$ cat src/rtl/ft_sync_rx.sv
// ft_sync_rx: receive controller for the FT2232H 245 synchronous FIFO mode.
//
// Drives the active-low OE#/RD# strobes on comm_clk (60 MHz CLKOUT) and
// captures host bytes into a small FIFO. The FIFO is presented to FPGA
// logic as a valid/ready stream. Bus tristate control and half-duplex
// arbitration live in the parent; rx_active tells it to release the bus.
//
// Ports:
//   comm_clk   in   FT2232H CLKOUT, rising edge only
//   rst        in   synchronous active-high reset
//   rxf        in   RXF#, 0 = host has data
//   data_in    in   ADBUS input, valid while oe = 0
//   oe         out  OE#, active-low, registered
//   rd         out  RD#, active-low, registered
//   rx_en      in   arbiter grant for the receive direction
//   rx_active  out  1 while oe = 0, registered
//   m_data     out  head byte of the buffer, registered
//   m_valid    out  buffer non-empty, registered
//   m_ready    in   consumer accepts m_data when m_valid = 1
//   overflow   out  sticky, set when a byte has to be dropped
//
// state   | meaning
// --------+-----------------------------------------------------------
// IDLE    | oe = 1, rd = 1; bus free; wait for grant, data and room
// OE_WAIT | oe = 0, rd = 1; one-cycle bus turnaround before reading
// READ    | oe = 0, rd = 0; every edge with rxf = 0 captures a byte

module ft_sync_rx #(
    parameter int FIFO_DEPTH   = 8,
    parameter int AFULL_MARGIN = 2
) (
    input  logic       comm_clk,
    input  logic       rst,
    input  logic       rxf,
    input  logic [7:0] data_in,
    output logic       oe,
    output logic       rd,
    input  logic       rx_en,
    output logic       rx_active,
    output logic [7:0] m_data,
    output logic       m_valid,
    input  logic       m_ready,
    output logic       overflow
);

    localparam int AW = $clog2(FIFO_DEPTH);
    localparam int CW = AW + 1;

    typedef enum logic [1:0] {
        IDLE    = 2'd0,
        OE_WAIT = 2'd1,
        READ    = 2'd2
    } state_t;

    state_t state;
    state_t state_next;
    logic   oe_next;
    logic   rd_next;

    logic [7:0]    mem [FIFO_DEPTH];
    logic [AW-1:0] wr_ptr;
    logic [AW-1:0] rd_ptr;
    logic [AW-1:0] rd_ptr_next;
    logic [CW-1:0] count;
    logic [CW-1:0] count_next;
    logic [7:0]    head_next;

    logic room;
    logic go;
    logic full;
    logic push_req;
    logic push;
    logic pop;

    // The margin leaves space for the byte that can still land on the
    // edge where rd is released.
    assign room     = (count < CW'(FIFO_DEPTH - AFULL_MARGIN));
    assign go       = rx_en & ~rxf & room;
    assign full     = (count == CW'(FIFO_DEPTH));
    assign push_req = (state == READ) & ~rxf;
    assign pop      = m_valid & m_ready;
    // A full buffer can still accept a byte if the head leaves on the same edge.
    assign push     = push_req & (~full | pop);

    // ---------------- FSM: state and registered strobes ----------------
    always_ff @(posedge comm_clk) begin
        if (rst) begin
            state     <= IDLE;
            oe        <= 1'b1;
            rd        <= 1'b1;
            rx_active <= 1'b0;
        end else begin
            state     <= state_next;
            oe        <= oe_next;
            rd        <= rd_next;
            rx_active <= ~oe_next;
        end
    end

    // ---------------- FSM: next state ----------------
    always_comb begin
        state_next = state;
        case (state)
            IDLE: begin
                if (go) state_next = OE_WAIT;
            end
            OE_WAIT: begin
                state_next = go ? READ : IDLE;
            end
            READ: begin
                if (rxf || !rx_en || !room) state_next = IDLE;
            end
            default: begin
                state_next = IDLE;
            end
        endcase
    end

    // ---------------- FSM: outputs ----------------
    // Strobes are derived from the next state so they change on the same
    // edge as the transition and are registered without input paths.
    always_comb begin
        oe_next = 1'b1;
        rd_next = 1'b1;
        case (state_next)
            OE_WAIT: begin
                oe_next = 1'b0;
            end
            READ: begin
                oe_next = 1'b0;
                rd_next = 1'b0;
            end
            default: begin
                oe_next = 1'b1;
                rd_next = 1'b1;
            end
        endcase
    end

    // ---------------- receive buffer ----------------
    always_comb begin
        rd_ptr_next = pop ? rd_ptr + 1'b1 : rd_ptr;
        count_next  = count + CW'(push) - CW'(pop);
        // When the buffer would otherwise be empty, the incoming byte
        // becomes the head directly instead of waiting a cycle in memory.
        if (push && ((count - CW'(pop)) == '0)) begin
            head_next = data_in;
        end else begin
            head_next = mem[rd_ptr_next];
        end
    end

    always_ff @(posedge comm_clk) begin
        if (push) mem[wr_ptr] <= data_in;
    end

    always_ff @(posedge comm_clk) begin
        if (rst) begin
            wr_ptr   <= '0;
            rd_ptr   <= '0;
            count    <= '0;
            m_valid  <= 1'b0;
            m_data   <= 8'h00;
            overflow <= 1'b0;
        end else begin
            if (push) wr_ptr <= wr_ptr + 1'b1;
            rd_ptr  <= rd_ptr_next;
            count   <= count_next;
            m_valid <= (count_next != '0);
            if (count_next != '0) m_data <= head_next;
            if (push_req && full && !pop) overflow <= 1'b1;
        end
    end

endmodule

$ cat config.mk
export PLATFORM = asap7
export DESIGN_NAME = ft_sync_rx
export DESIGN_NICKNAME = d
export VERILOG_FILES = /design/src/rtl/ft_sync_rx.sv
export SDC_FILE = /design/constraint.sdc
export NUM_CORES = 1
export LEC_CHECK = 0
export BUFFER_PORTS_ARGS = -buffer_cell BUFx2_ASAP7_75t_R
export CORE_AREA = 1.2 1.2 14 14.2
export CORNER = BC
export DETAILED_ROUTE_END_ITERATION = 8
export DIE_AREA = 0 0 15.2 15.4
export SYNTH_ARGS = -nofsm -noshare
export SYNTH_HDL_FRONTEND = slang
export SYNTH_SLANG_ARGS = --single-unit
export TNS_END_PERCENT = 50
$ cat constraint.sdc
# times in ps, capacitances in fF
create_clock -name comm_clk -period 392 [get_ports comm_clk]
set_input_delay 19.6 -clock comm_clk [delete_from_list [all_inputs] [get_ports comm_clk]]
set_output_delay 19.6 -clock comm_clk [all_outputs]
set_load 2 [all_outputs]
**After elaboration in Yosys (flattened, before gate mapping)**

Memory sizes are Yosys's and may differ from the RTL's.
Cells that the tools add are included.
Widths: inputs -> output; s select.

- $add $sub $neg: 5
- Multipliers: 0
- Divide/modulo/power cells: 0
- $lt $le $gt $ge: 1
- Equality and inequality tests: 5
- Shift-type cells: 0
- Multiplexer cells: 10
- Bitwise operators: 8
- Reduce and logical (&&, ||, !) cells: 12

Operators with widths:

| kind | count |
|---|---|
| $mux 8 | 1 |
| $sub 4x1->4 | 2 |
| $add 3x1->3 const B | 2 |
| $mux 2 | 3 |
| $pmux 2 s3 | 1 |
| $and 1x1->1 | 5 |
| $add 4x1->4 | 1 |
| $eq 2x1->1 const B | 2 |
| $eq 2x2->1 const B | 2 |
| $eq 4x4->1 const B | 1 |
| $logic_not 4->1 | 1 |
| $lt 4x3->1 const B | 1 |
| $mux 1 | 4 |
| $reduce_bool 4->1 | 1 |
| $logic_and 1x1->1 | 3 |
| $logic_not 1->1 | 3 |
| $mux 3 | 1 |
| $logic_not 2->1 | 1 |
| $logic_or 1x1->1 | 2 |
| $not 1->1 | 2 |
| $reduce_or 2->1 | 1 |
| $or 1x1->1 | 1 |

- Register bits after elaboration: 25
- Bits in latches: 0
- Memory bits (writable): 64
- ROM bits: 0
- Output and inout bits: 13
- Word-level logic and storage cells: 52
- Memories kept: 1

Memory list:

| memory | words | bits a word | read ports | clocked after Yosys merged registers in | wr ports | RTL line | source |
|---|---|---|---|---|---|---|---|
| mem | 8 | 8 | 1 | 0 | 1 | 60 | `logic [7:0] mem [FIFO_DEPTH];` |

**Logic depth before layout (Yosys ltp)**

Gate-level depths: netlist (run 1).

- Depth after elaboration: 8
- Gate-level depth with buffers: 13
- Depth with buffers taken out: 11

**Worst setup path after synthesis (run 1)**

No wires, ideal clock.

- Path kind: flip-flop to flip-flop
- Start: reg state[0]
- End: reg m_data[3]
- Setup time: 15.0 ps
- Data arrival time: 291.3 ps
- Data required time: 377.0 ps
- Slack: 85.7 ps
- Cell stages (with the launch flop): 14
- Buffers on the path: 2
- Path through: DFFHQNx1 > INVx1 > OR3x1 > BUFx3 > NAND2x1 > AOI21x1 > FAx1 > XOR2x2 > XNOR2x2 > AND2x2 > AND5x2 > BUFx4f > AND3x1 > AO21x2

- Longest elaborated chain between the ends: 6
- Elaborated cells on any way between the ends: 8

RTL lines:

| element | RTL line | source |
|---|---|---|
| from (decl) | 55 | `state_t state;` |
| from (signal assigned) | 93 | `state <= state_next;` |
| $eq 2x2->1 * | 80 | `assign push_req = (state == READ) & ~rxf;` |
| $and 1x1->1 * | 80 |  |
| $and 1x1->1 * | 83 | `assign push = push_req & (~full \| pop);` |
| $add 4x1->4 | 143 | `count_next = count + CW'(push) - CW'(pop);` |
| $sub 4x1->4 | 143 |  |
| $reduce_bool 4->1 | 170 | `if (count_next != '0) m_data <= head_next;` |
| to (signal assigned) | 170 |  |
| to (decl) | 40 | `output logic [7:0] m_data,` |

Every way passes the cells marked *; elsewhere a longest branch is shown, timed or not.
A chain may end at the register's enable or synchronous reset.

**Final worst setup path (run 1)**

Same ends and word-level chain as after synthesis.

==> results of run 1 <==
-- power by group through the flow --
| stage | combinational [mW] | clock, mW | sequential [mW] |
|---|---|---|---|
| finish | 0.393 | 0.250 | 0.450 |
| global route | 0.413 | 0.264 | 0.453 |
| CTS | 0.395 | 0.254 | 0.450 |
| detailed placement | 0.392 | 0 | 0.463 |
| global placement | 0.387 | 0 | 0.463 |
| floorplan | 0.358 | 0 | 0.456 |
-- Yosys cell counts (all sizes together), types with 11 or more instances --
cell type and n:
OA211 11, OR3 22, AO21 18, AND2 15, NAND2 73, INV 28, DFFHQN 89, BUF 41
AOI211 13, AND3 31, OA21 71, OAI21 12
-- final cells by class --
cell class | instances | area (um2)
Timing Repair Buffer | 36 | 2.62
Fill cell | 767 | 94.1
Sequential cell | 89 | 26.0
Clock inverter | 3 | 0.219
Inverter | 28 | 1.28
Clock buffer | 12 | 1.87
Tap cell | 94 | 2.74
Multi-Input combinational cell | 316 | 33.0
-- kinds of logic (layout without fill, tap and decap cells) --
group / count (synthesis) / count (layout) / share of synthesized area [%]
flip-flops: 89 / 89 / 40.8
XOR/XNOR: 10 / 10 / 2.52
buffers and inverters: 69 / 79 / 7.29
AND/OR/NAND/NOR: 154 / 154 / 22.0
adder cells (fa/ha/maj): 1 / 1 / 0.321
AO/OA/AOI/OAI: 151 / 151 / 27.1
-- sequential cells by signal (all words and copies together), names as in the netlist --
register,cells
mem,64
m_data,8
count,4
rd_ptr,3
wr_ptr,3
state,2
m_valid,1
oe,1
overflow,1
rd,1
rx_active,1
-- how the worst min path moves through the flow --
| stage | cells after the start | start | endpoint |
|---|---|---|---|
| 2_1_floorplan | 2 | rst | count[0] |
| 3_3_place_gp | 2 | rst | count[0] |
| 3_5_place_dp | 2 | rst | count[3] |
| 4_1_cts | 4 | rx_en | state[0] |
| 5_1_grt | 4 | rx_en | rx_active |
| 6_report | 4 | rx_en | rx_active |
-- metal layers --
metal,global-route usage [%],part of all wire (%),vias up,wire length [um]
M1,-,-,1630,-
M2,15.2,44,2300,516
M3,11.7,47,208,553
M4,1.18,6.6,27,78
M5,2.40,2.9,0,34
M6,0,0,0,0
M7,0,0,-,0
-- worst register-to-register path, stage delays in order (launching register included) --
cell,delay (ps)
DFFHQNx1,50
INVx1,9
OR3x1,38
NAND2x1,27
AOI21x1,15
FAx1,21
XOR2x2,31
XNOR2x2,22
AND2x2,16
AND5x2,47
AND3x1,24
AO21x2,13
-- what timing repair did --
action                                 4_1_cts  5_1_grt
hold buffers                                11        0
setup endpoints to repair                    0        0
endpoints found under the hold margin       69        0
-- per-stage QoR --
step	instance area (um2)	setup WS, ps
floorplan	63.6	85.7
global placement	64.8	80.0
detailed placement	64.8	71.7
CTS	67.7	73.0
global route	67.7	61.9
finish	67.7	70.8
==> flow_metrics.env, run 1 <==
export IMPL_outcome="complete, no violations"
export IMPL_path_delay_family="simple AND/OR/NAND/NOR gates"
export IMPL_synthDistinctLibCells=35
export IMPL_cts_repair_resized=0
export IMPL_rrSetupSlack_ps=71
export IMPL_drive_gt1_share_pct=36.0
export IMPL_layout_commonest_cell="DFFHQNx1"
export IMPL_place_inst=552
export IMPL_max_slew_worst_pin_slew_ps=115
export IMPL_comb_power_share_pct=36.0
export IMPL_place_hpwl_um=809
export IMPL_slew_headroom_pct=64.1
export IMPL_internal_power_mw=0.732
export IMPL_vias_per_cell=7.21
export IMPL_r2r_end="m_data[3]"
export IMPL_final_cell_mix="89 x DFFHQNx1, 72 x NAND2x1, 71 x OA21x2, 37 x BUFx2, 31 x AND3x1"
export IMPL_io_buffers=25
export IMPL_pwr_share_clk_pct=22.8
export IMPL_h_tree_depth=3
export IMPL_area_delta_synth_final_pct=6.44
export IMPL_grt_start_max_net_pins=25
export IMPL_crit_chain="INVx1 > OR3x1 > NAND2x1 > AOI21x1 > FAx1 > XOR2x2 > XNOR2x2 > AND2x2 > AND5x2 > AND3x1 > AO21x2"
export IMPL_nets=494
export IMPL_fmax_mhz=3110
export IMPL_syn_area_um2=63.6
export IMPL_design_core_area_um2=162
export IMPL_cp_start_kind="flop"
export IMPL_clkTransAtPathRegs_ps=21
export IMPL_ys_seq_area_share_pct=40.8
export IMPL_cts_sinks=89
export IMPL_final_cells=578
export IMPL_crit_reg2reg_launch="state[0]"
export IMPL_clk_path_buf_depth=2
export IMPL_netSwitchingFraction_pct=33.0
export IMPL_rsz0062_at_grt="no"
export IMPL_num_rows=47
export IMPL_synth_top_flop_cell="DFFHQNx1"
export IMPL_cts_root_buf="BUFx4"
export IMPL_power_density_nw_per_um2=16200
export IMPL_crit_path_max_fanout=15
export IMPL_synth_nets=488
export IMPL_power_leakage_nw=41.0
export IMPL_p_switching_mw=0.361
export IMPL_drt_iter0_drc=79
export IMPL_max_stage_delay_ps=50
export IMPL_ys_ff_latch=89
export IMPL_cts_buffers_inserted=9
export IMPL_grt_use_total_pct=6.24
export IMPL_rr_worst_depth=11
export IMPL_final_hold_viol_count=0
export IMPL_grt_pass1_wl_um=1870
export IMPL_cp_depth=11
export IMPL_vias=4165
export IMPL_final_setup_skew_ps=3.46
export IMPL_slew_viol_final=0
export IMPL_antenna_left=0
export IMPL_fin_util_pct=41.8
export IMPL_hold_class="in -> reg"
export IMPL_first_pass_iters=3
export IMPL_gp_congestion=0.525
export IMPL_max_vdd_ir_drop_uv=3640
export IMPL_die_area_um2=234
export IMPL_startpoint="state[0]"
export IMPL_route_detailed_drc=0
export IMPL_cts_setup_buffers=0
export IMPL_grt_pass1_vias=3732
export IMPL_crit_type="reg -> reg"
export IMPL_async_flop_share_pct=0
export IMPL_hold_ws_ps=3.96
export IMPL_crit_path_end="m_data[3]"
export IMPL_routedWlPerCell_um=2.04
export IMPL_synth_area_top_cells="DFFHQNx1 41%, OA21x2 11%, NAND2x1 9.9%, AND3x1 4.3%, AOI211x1 3.6%"
export IMPL_antenna_diode_count=0
export IMPL_start_util_pct=39.3
export IMPL_crit_required_ps=433
export IMPL_finalPower_mw=1.09
export IMPL_synth_top_area_cell="DFFHQNx1"
export IMPL_slowest_stage="DFFHQNx1"
export IMPL_dieHeight_um=15.4
export IMPL_finalSetupTns_ps=0
export IMPL_setup_violations_final=0
export IMPL_wl_um=1180
export IMPL_cts_tree="built"
export IMPL_finalCritPeriodShare_pct=81.9
export IMPL_worstSkewPairLatency_ps=49
export IMPL_netlist_instances=474
export IMPL_grt_remaining_overflow=0
export IMPL_fp_dieW_um=15.2
export IMPL_avgSynthCellArea_um2=0.134
export IMPL_path_buf_inv=1
export IMPL_cp_arrival_ps=362
export IMPL_ys_warn_count=1
export IMPL_boundaryPins=26
export IMPL_synth_top_area_share_pct=40.8
export IMPL_cap_violations=0
export IMPL_cp_end_kind="flop"
export IMPL_post_route_min_period_ps=321
export IMPL_seqPwrFrac_pct=41.2
Note: power is estimated with default switching activity, not from simulation.
==> run 2: changes to the inputs <==
==> constraint.sdc (replaced) <==
# times in ps, capacitances in fF
create_clock -name comm_clk -period 300 [get_ports comm_clk]
set_input_delay 15 -clock comm_clk [delete_from_list [all_inputs] [get_ports comm_clk]]
set_output_delay 15 -clock comm_clk [all_outputs]
set_load 2 [all_outputs]
==> run 2 against run 1 <==
Register-to-register slack lost 59 ps. Sequential power up 30%. Sequential share of layout area is 1.3 points lower. Sequential cell count unchanged. Critical endpoint is now m_data[2]. Largest power group unchanged.
==> flow_metrics.env, run 2 (synthesized netlist as in run 1, its figures left out) <==
export IMPL_num_rows=47
export IMPL_grt_start_max_net_pins=23
export IMPL_final_setup_skew_ps=4.86
export IMPL_power_density_nw_per_um2=20700
export IMPL_power_leakage_nw=43.6
export IMPL_cp_end_kind="flop"
export IMPL_rsz0062_at_grt="no"
export IMPL_routed_top_layer="M5"
export IMPL_slew_viol_final=0
export IMPL_place_inst=565
export IMPL_area_delta_synth_final_pct=10.3
export IMPL_drive_gt1_share_pct=39.7
export IMPL_wl_m3_um=598
export IMPL_hold_ws_ps=2.16
export IMPL_cap_violations=0
export IMPL_design_core_area_um2=162
export IMPL_io_buffers=25
export IMPL_hold_class="in -> reg"
export IMPL_reg_top3="mem (64), m_data (8), count (4)"
export IMPL_cp_arrival_ps=329
export IMPL_hold_path_depth=3
export IMPL_vias=4246
export IMPL_setup_violations_final=0
export IMPL_largest_reg_flops=64
export IMPL_rr_worst_depth=11
export IMPL_dieHeight_um=15.4
export IMPL_vias_per_cell=6.98
export IMPL_h_tree_depth=3
export IMPL_crit_type="reg -> reg"
export IMPL_grt_use_total_pct=6.63
export IMPL_cts_root_buf="BUFx4"
export IMPL_gp_congestion=0.529
export IMPL_max_slew_worst_pin_slew_ps=105
export IMPL_routedWlPerCell_um=2.05
export IMPL_outcome="complete, no violations"
export IMPL_cts_sinks=89
export IMPL_antenna_diode_count=0
export IMPL_grt_remaining_overflow=0
export IMPL_first_pass_iters=2
export IMPL_layout_commonest_cell="DFFHQNx1"
export IMPL_finalCritPeriodShare_pct=96.0
export IMPL_largest_register="mem"
export IMPL_crit_required_ps=341
export IMPL_crit_path_max_fanout=8
export IMPL_cp_start_kind="flop"
export IMPL_final_cell_mix="89 x DFFHQNx1, 71 x NAND2x1, 71 x OA21x2, 51 x BUFx2, 31 x AND3x1"
export IMPL_post_route_min_period_ps=288
export IMPL_cts_buffers_inserted=9
export IMPL_boundaryPins=26
export IMPL_drt_iter0_drc=36
export IMPL_grt_pass1_vias=3894
export IMPL_clk_path_buf_depth=2
export IMPL_grt_pass1_wl_um=1970
export IMPL_die_area_um2=234
export IMPL_place_hpwl_um=839
export IMPL_fp_dieW_um=15.2
export IMPL_fmax_mhz=3470
export IMPL_final_cells=608
export IMPL_final_hold_viol_count=0
export IMPL_finalSetupTns_ps=0
export IMPL_nets=524
export IMPL_wl_um=1250
export IMPL_m2_length_um=539
export IMPL_route_m4_wl_um=76
export IMPL_max_vdd_ir_drop_uv=4130
export IMPL_clkTransAtPathRegs_ps=23
export IMPL_worstSkewPairLatency_ps=50
export IMPL_antenna_left=0
export IMPL_route_detailed_drc=0
export IMPL_cts_tree="built"
export IMPL_slew_headroom_pct=67.2
export IMPL_start_util_pct=39.3
## run 2: critical path, stage by stage (launching register included)
cell	delay (ps)
DFFHQNx1	48
INVx1	8
OR3x1	31
OR2x2	22
AOI21x1	11
FAx1	18
XOR2x2	29
XNOR2x2	22
AND2x2	17
AND5x2	36
AND3x1	21
AO21x1	12
## run 2: what timing repair did
action,4_1_cts,5_1_grt
resized for setup,0,0
hold buffers,26,0
setup buffers,0,1
setup endpoints to repair,0,8
hold endpoints to repair,75,0
## run 2: final timing paths
| path | from | endpoint | slack (ps) |
|---|---|---|---|
| setup reg to reg | state[0] | m_data[2] | 12 |
| setup / recovery | state[0] | m_data[2] | 12 |
| hold / removal | data_in[4] | mem[0][4] | 2 |
| hold reg to reg | mem[1][4] | mem[1][4] | 45 |
## run 2: power by group
group	internal, mW	switching (mW)
Clock	0.156	0.167
Combinational	0.266	0.277
Sequential	0.535	0.0499
Total	0.957	0.493
## run 2: routing by layer
| metal | global-route usage (%) | vias up |
|---|---|---|
| M2 | 15.9 | 2374 |
| M6 | 0 | 0 |
| M3 | 12.6 | 154 |
| M5 | 2.45 | 0 |
| M1 | - | 1694 |
| M4 | 1.42 | 24 |
| M7 | 0 | - |
## run 2: final cells by class
cell class              instances  area (um2)
multi-input cells             317        33.2
clock buffers                  12        1.71
well taps                      94        2.74
clock inverters                 3       0.350
flip-flops and latches         89        26.0
inverters                      28        1.28
fillers                       845        91.6
repair buffers                 65        4.94
## run 2: through the flow
step	cell area [um2]	setup WS (ps)	power (mW)	util (%)
2_1_floorplan	63.7	3.87	1.07	-
3_3_place_gp	66.0	7.74	1.12	40.8
3_5_place_dp	66.0	3.36	1.13	40.8
4_1_cts	69.9	4.55	1.45	43.2
5_1_grt	70.1	2.69	1.50	43.4
6_report	70.1	12.1	1.45	43.4
==> run 3: changes to the inputs <==
--- a/config.mk
+++ b/config.mk
@@ -10,6 +10,7 @@
 export CORNER = BC
 export DETAILED_ROUTE_END_ITERATION = 8
 export DIE_AREA = 0 0 15.2 15.4
+export REMOVE_ABC_BUFFERS = 1
 export SYNTH_ARGS = -nofsm -noshare
 export SYNTH_HDL_FRONTEND = slang
 export SYNTH_SLANG_ARGS = --single-unit
==> run 3 against run 2 <==
Critical path depth unchanged. Via count shrank 1.1%. Final area down 1.7%. Utilization decreased by 0.76 points. Critical endpoint is now m_data[5]. Highest routed layer unchanged.
==> flow_metrics.env, run 3 (synthesized netlist as in run 1, its figures left out) <==
export IMPL_wl_um=1260
export IMPL_vias=4201
export IMPL_cts_buffers_inserted=9
export IMPL_final_setup_skew_ps=2.86
export IMPL_final_cells=599
export IMPL_finalCritPeriodShare_pct=96.6
export IMPL_routedWlPerCell_um=2.11
export IMPL_crit_path_max_fanout=15
export IMPL_wl_m3_um=582
export IMPL_cp_arrival_ps=338
export IMPL_fp_dieW_um=15.2
export IMPL_first_pass_iters=3
export IMPL_rsz0062_at_grt="no"
export IMPL_r2r_end="m_data[5]"
export IMPL_slowest_stage="AND5x2"
export IMPL_design_core_area_um2=162
export IMPL_power_leakage_nw=42.5
export IMPL_finalSetupTns_ps=0
export IMPL_cp_start_kind="flop"
export IMPL_clk_path_buf_depth=2
export IMPL_cap_violations=0
export IMPL_slew_headroom_pct=64.2
export IMPL_outcome="complete, no violations"
export IMPL_crit_path_end="m_data[5]"
export IMPL_max_vdd_ir_drop_uv=4590
export IMPL_nets=514
export IMPL_start_util_pct=39.3
export IMPL_max_slew_worst_pin_slew_ps=115
export IMPL_boundaryPins=26
export IMPL_cp_depth=11
export IMPL_crit_reg2reg_launch="state[0]"
export IMPL_final_cell_mix="89 x DFFHQNx1, 72 x NAND2x1, 71 x OA21x2, 44 x BUFx2, 31 x AND3x1"
export IMPL_routed_top_layer="M5"
export IMPL_rrSetupSlack_ps=10
export IMPL_cts_root_buf="BUFx4"
export IMPL_reg_top3="mem (64), m_data (8), count (4)"
export IMPL_path_delay_family="simple AND/OR/NAND/NOR gates"
export IMPL_grt_pass1_wl_um=2010
export IMPL_place_hpwl_um=851
export IMPL_largest_register="mem"
export IMPL_worstSkewPairLatency_ps=49
export IMPL_route_detailed_drc=0
export IMPL_fillers=811
export IMPL_place_inst=565
export IMPL_route_m4_wl_um=79
export IMPL_grt_remaining_overflow=0
export IMPL_dieHeight_um=15.4
export IMPL_grt_pass1_vias=3877
export IMPL_antenna_left=0
export IMPL_setup_violations_final=0
export IMPL_slew_viol_final=0
export IMPL_crit_chain="INVx1 > OR3x1 > NAND2x1 > AOI21x1 > FAx1 > XOR2x2 > XNOR2x2 > AND2x2 > AND5x2 > AOI211x1 > AO32x1"
export IMPL_max_stage_delay_ps=44
export IMPL_dp_slack_ps=6.72
export IMPL_cts_sinks=89
export IMPL_drt_iter0_drc=86
export IMPL_cp_end_kind="flop"
export IMPL_path_buf_inv=1
export IMPL_num_rows=47
export IMPL_fmax_mhz=3450
export IMPL_grt_start_max_net_pins=23
export IMPL_power_density_nw_per_um2=20100
export IMPL_m2_length_um=569
export IMPL_startpoint="state[0]"
export IMPL_die_area_um2=234
export IMPL_layout_commonest_cell="DFFHQNx1"
export IMPL_gp_congestion=0.555
export IMPL_grt_use_total_pct=6.82
export IMPL_final_hold_viol_count=0
export IMPL_clkTransAtPathRegs_ps=20
export IMPL_hold_class="in -> reg"
export IMPL_vias_per_cell=7.01
export IMPL_crit_type="reg -> reg"
export IMPL_cts_setup_buffers=0
export IMPL_cts_tree="built"
export IMPL_largest_reg_flops=64
export IMPL_cts_repair_resized=0
export IMPL_fin_ws_ps=10.2
export IMPL_area_delta_synth_final_pct=8.39
export IMPL_drive_gt1_share_pct=38.6
export IMPL_antenna_diode_count=0
export IMPL_rr_worst_depth=11
export IMPL_crit_required_ps=348
export IMPL_h_tree_depth=3
export IMPL_io_buffers=25
export IMPL_post_route_min_period_ps=290
## run 3: worst min-delay path, stage by stage
cell	delay [ps]
BUFx2	10
BUFx2	19
OA21x2	19
## run 3: per-stage QoR
stage               power [mW]  utilization, %  hold WS, ps  cell area [um2]
floorplan                 1.03               -         9.73             60.2
global placement          1.13            40.8         35.5             66.0
detailed placement        1.13            40.8         34.9             66.0
CTS                       1.39            42.5       0.0186             68.7
global route              1.43            42.6        0.102             68.9
finish                    1.38            42.6         1.87             68.9
## run 3: routing by layer
layer | vias up | GRT usage, %
M7 | - | 0
M6 | 0 | 0
M5 | 0 | 2.21
M4 | 27 | 1.81
M3 | 159 | 12.7
M2 | 2344 | 16.7
M1 | 1671 | -
## run 3: report_power, final
part	total [mW]	internal, mW	switching (mW)	leakage [nW]
Clock	0.267	0.107	0.160	1.20
Combinational	0.536	0.263	0.273	28.4
Sequential	0.582	0.535	0.0464	12.9
## run 3: layout make-up
cell class | instances | area, um2 | share of cell area (%)
inverter | 28 | 1.28 | 1.86
tap | 94 | 2.74 | 3.98
timing repair buffer | 56 | 4.33 | 6.28
clock inverter | 3 | 0.277 | 0.402
multi-input combinational | 316 | 33.0 | 47.9
sequential | 89 | 26.0 | 37.7
clock buffer | 13 | 1.34 | 1.95
## run 3: timing repair
action                                 in CTS  in global routing
setup endpoints to repair                   0                  1
endpoints found under the hold margin      74                  8
hold buffers                               15                  3
## run 3: worst min-delay path by stage
stage | startpoint | to | slack, ps | cells after the start
floorplan | rst | count[0] | 10 | 1
global placement | rst | count[0] | 35 | 2
detailed placement | rst | count[3] | 35 | 2
CTS | data_in[7] | mem[1][7] | 0.02 | 3
global route | data_in[4] | mem[6][4] | 0.1 | 3
finish | data_in[3] | mem[3][3] | 2 | 3
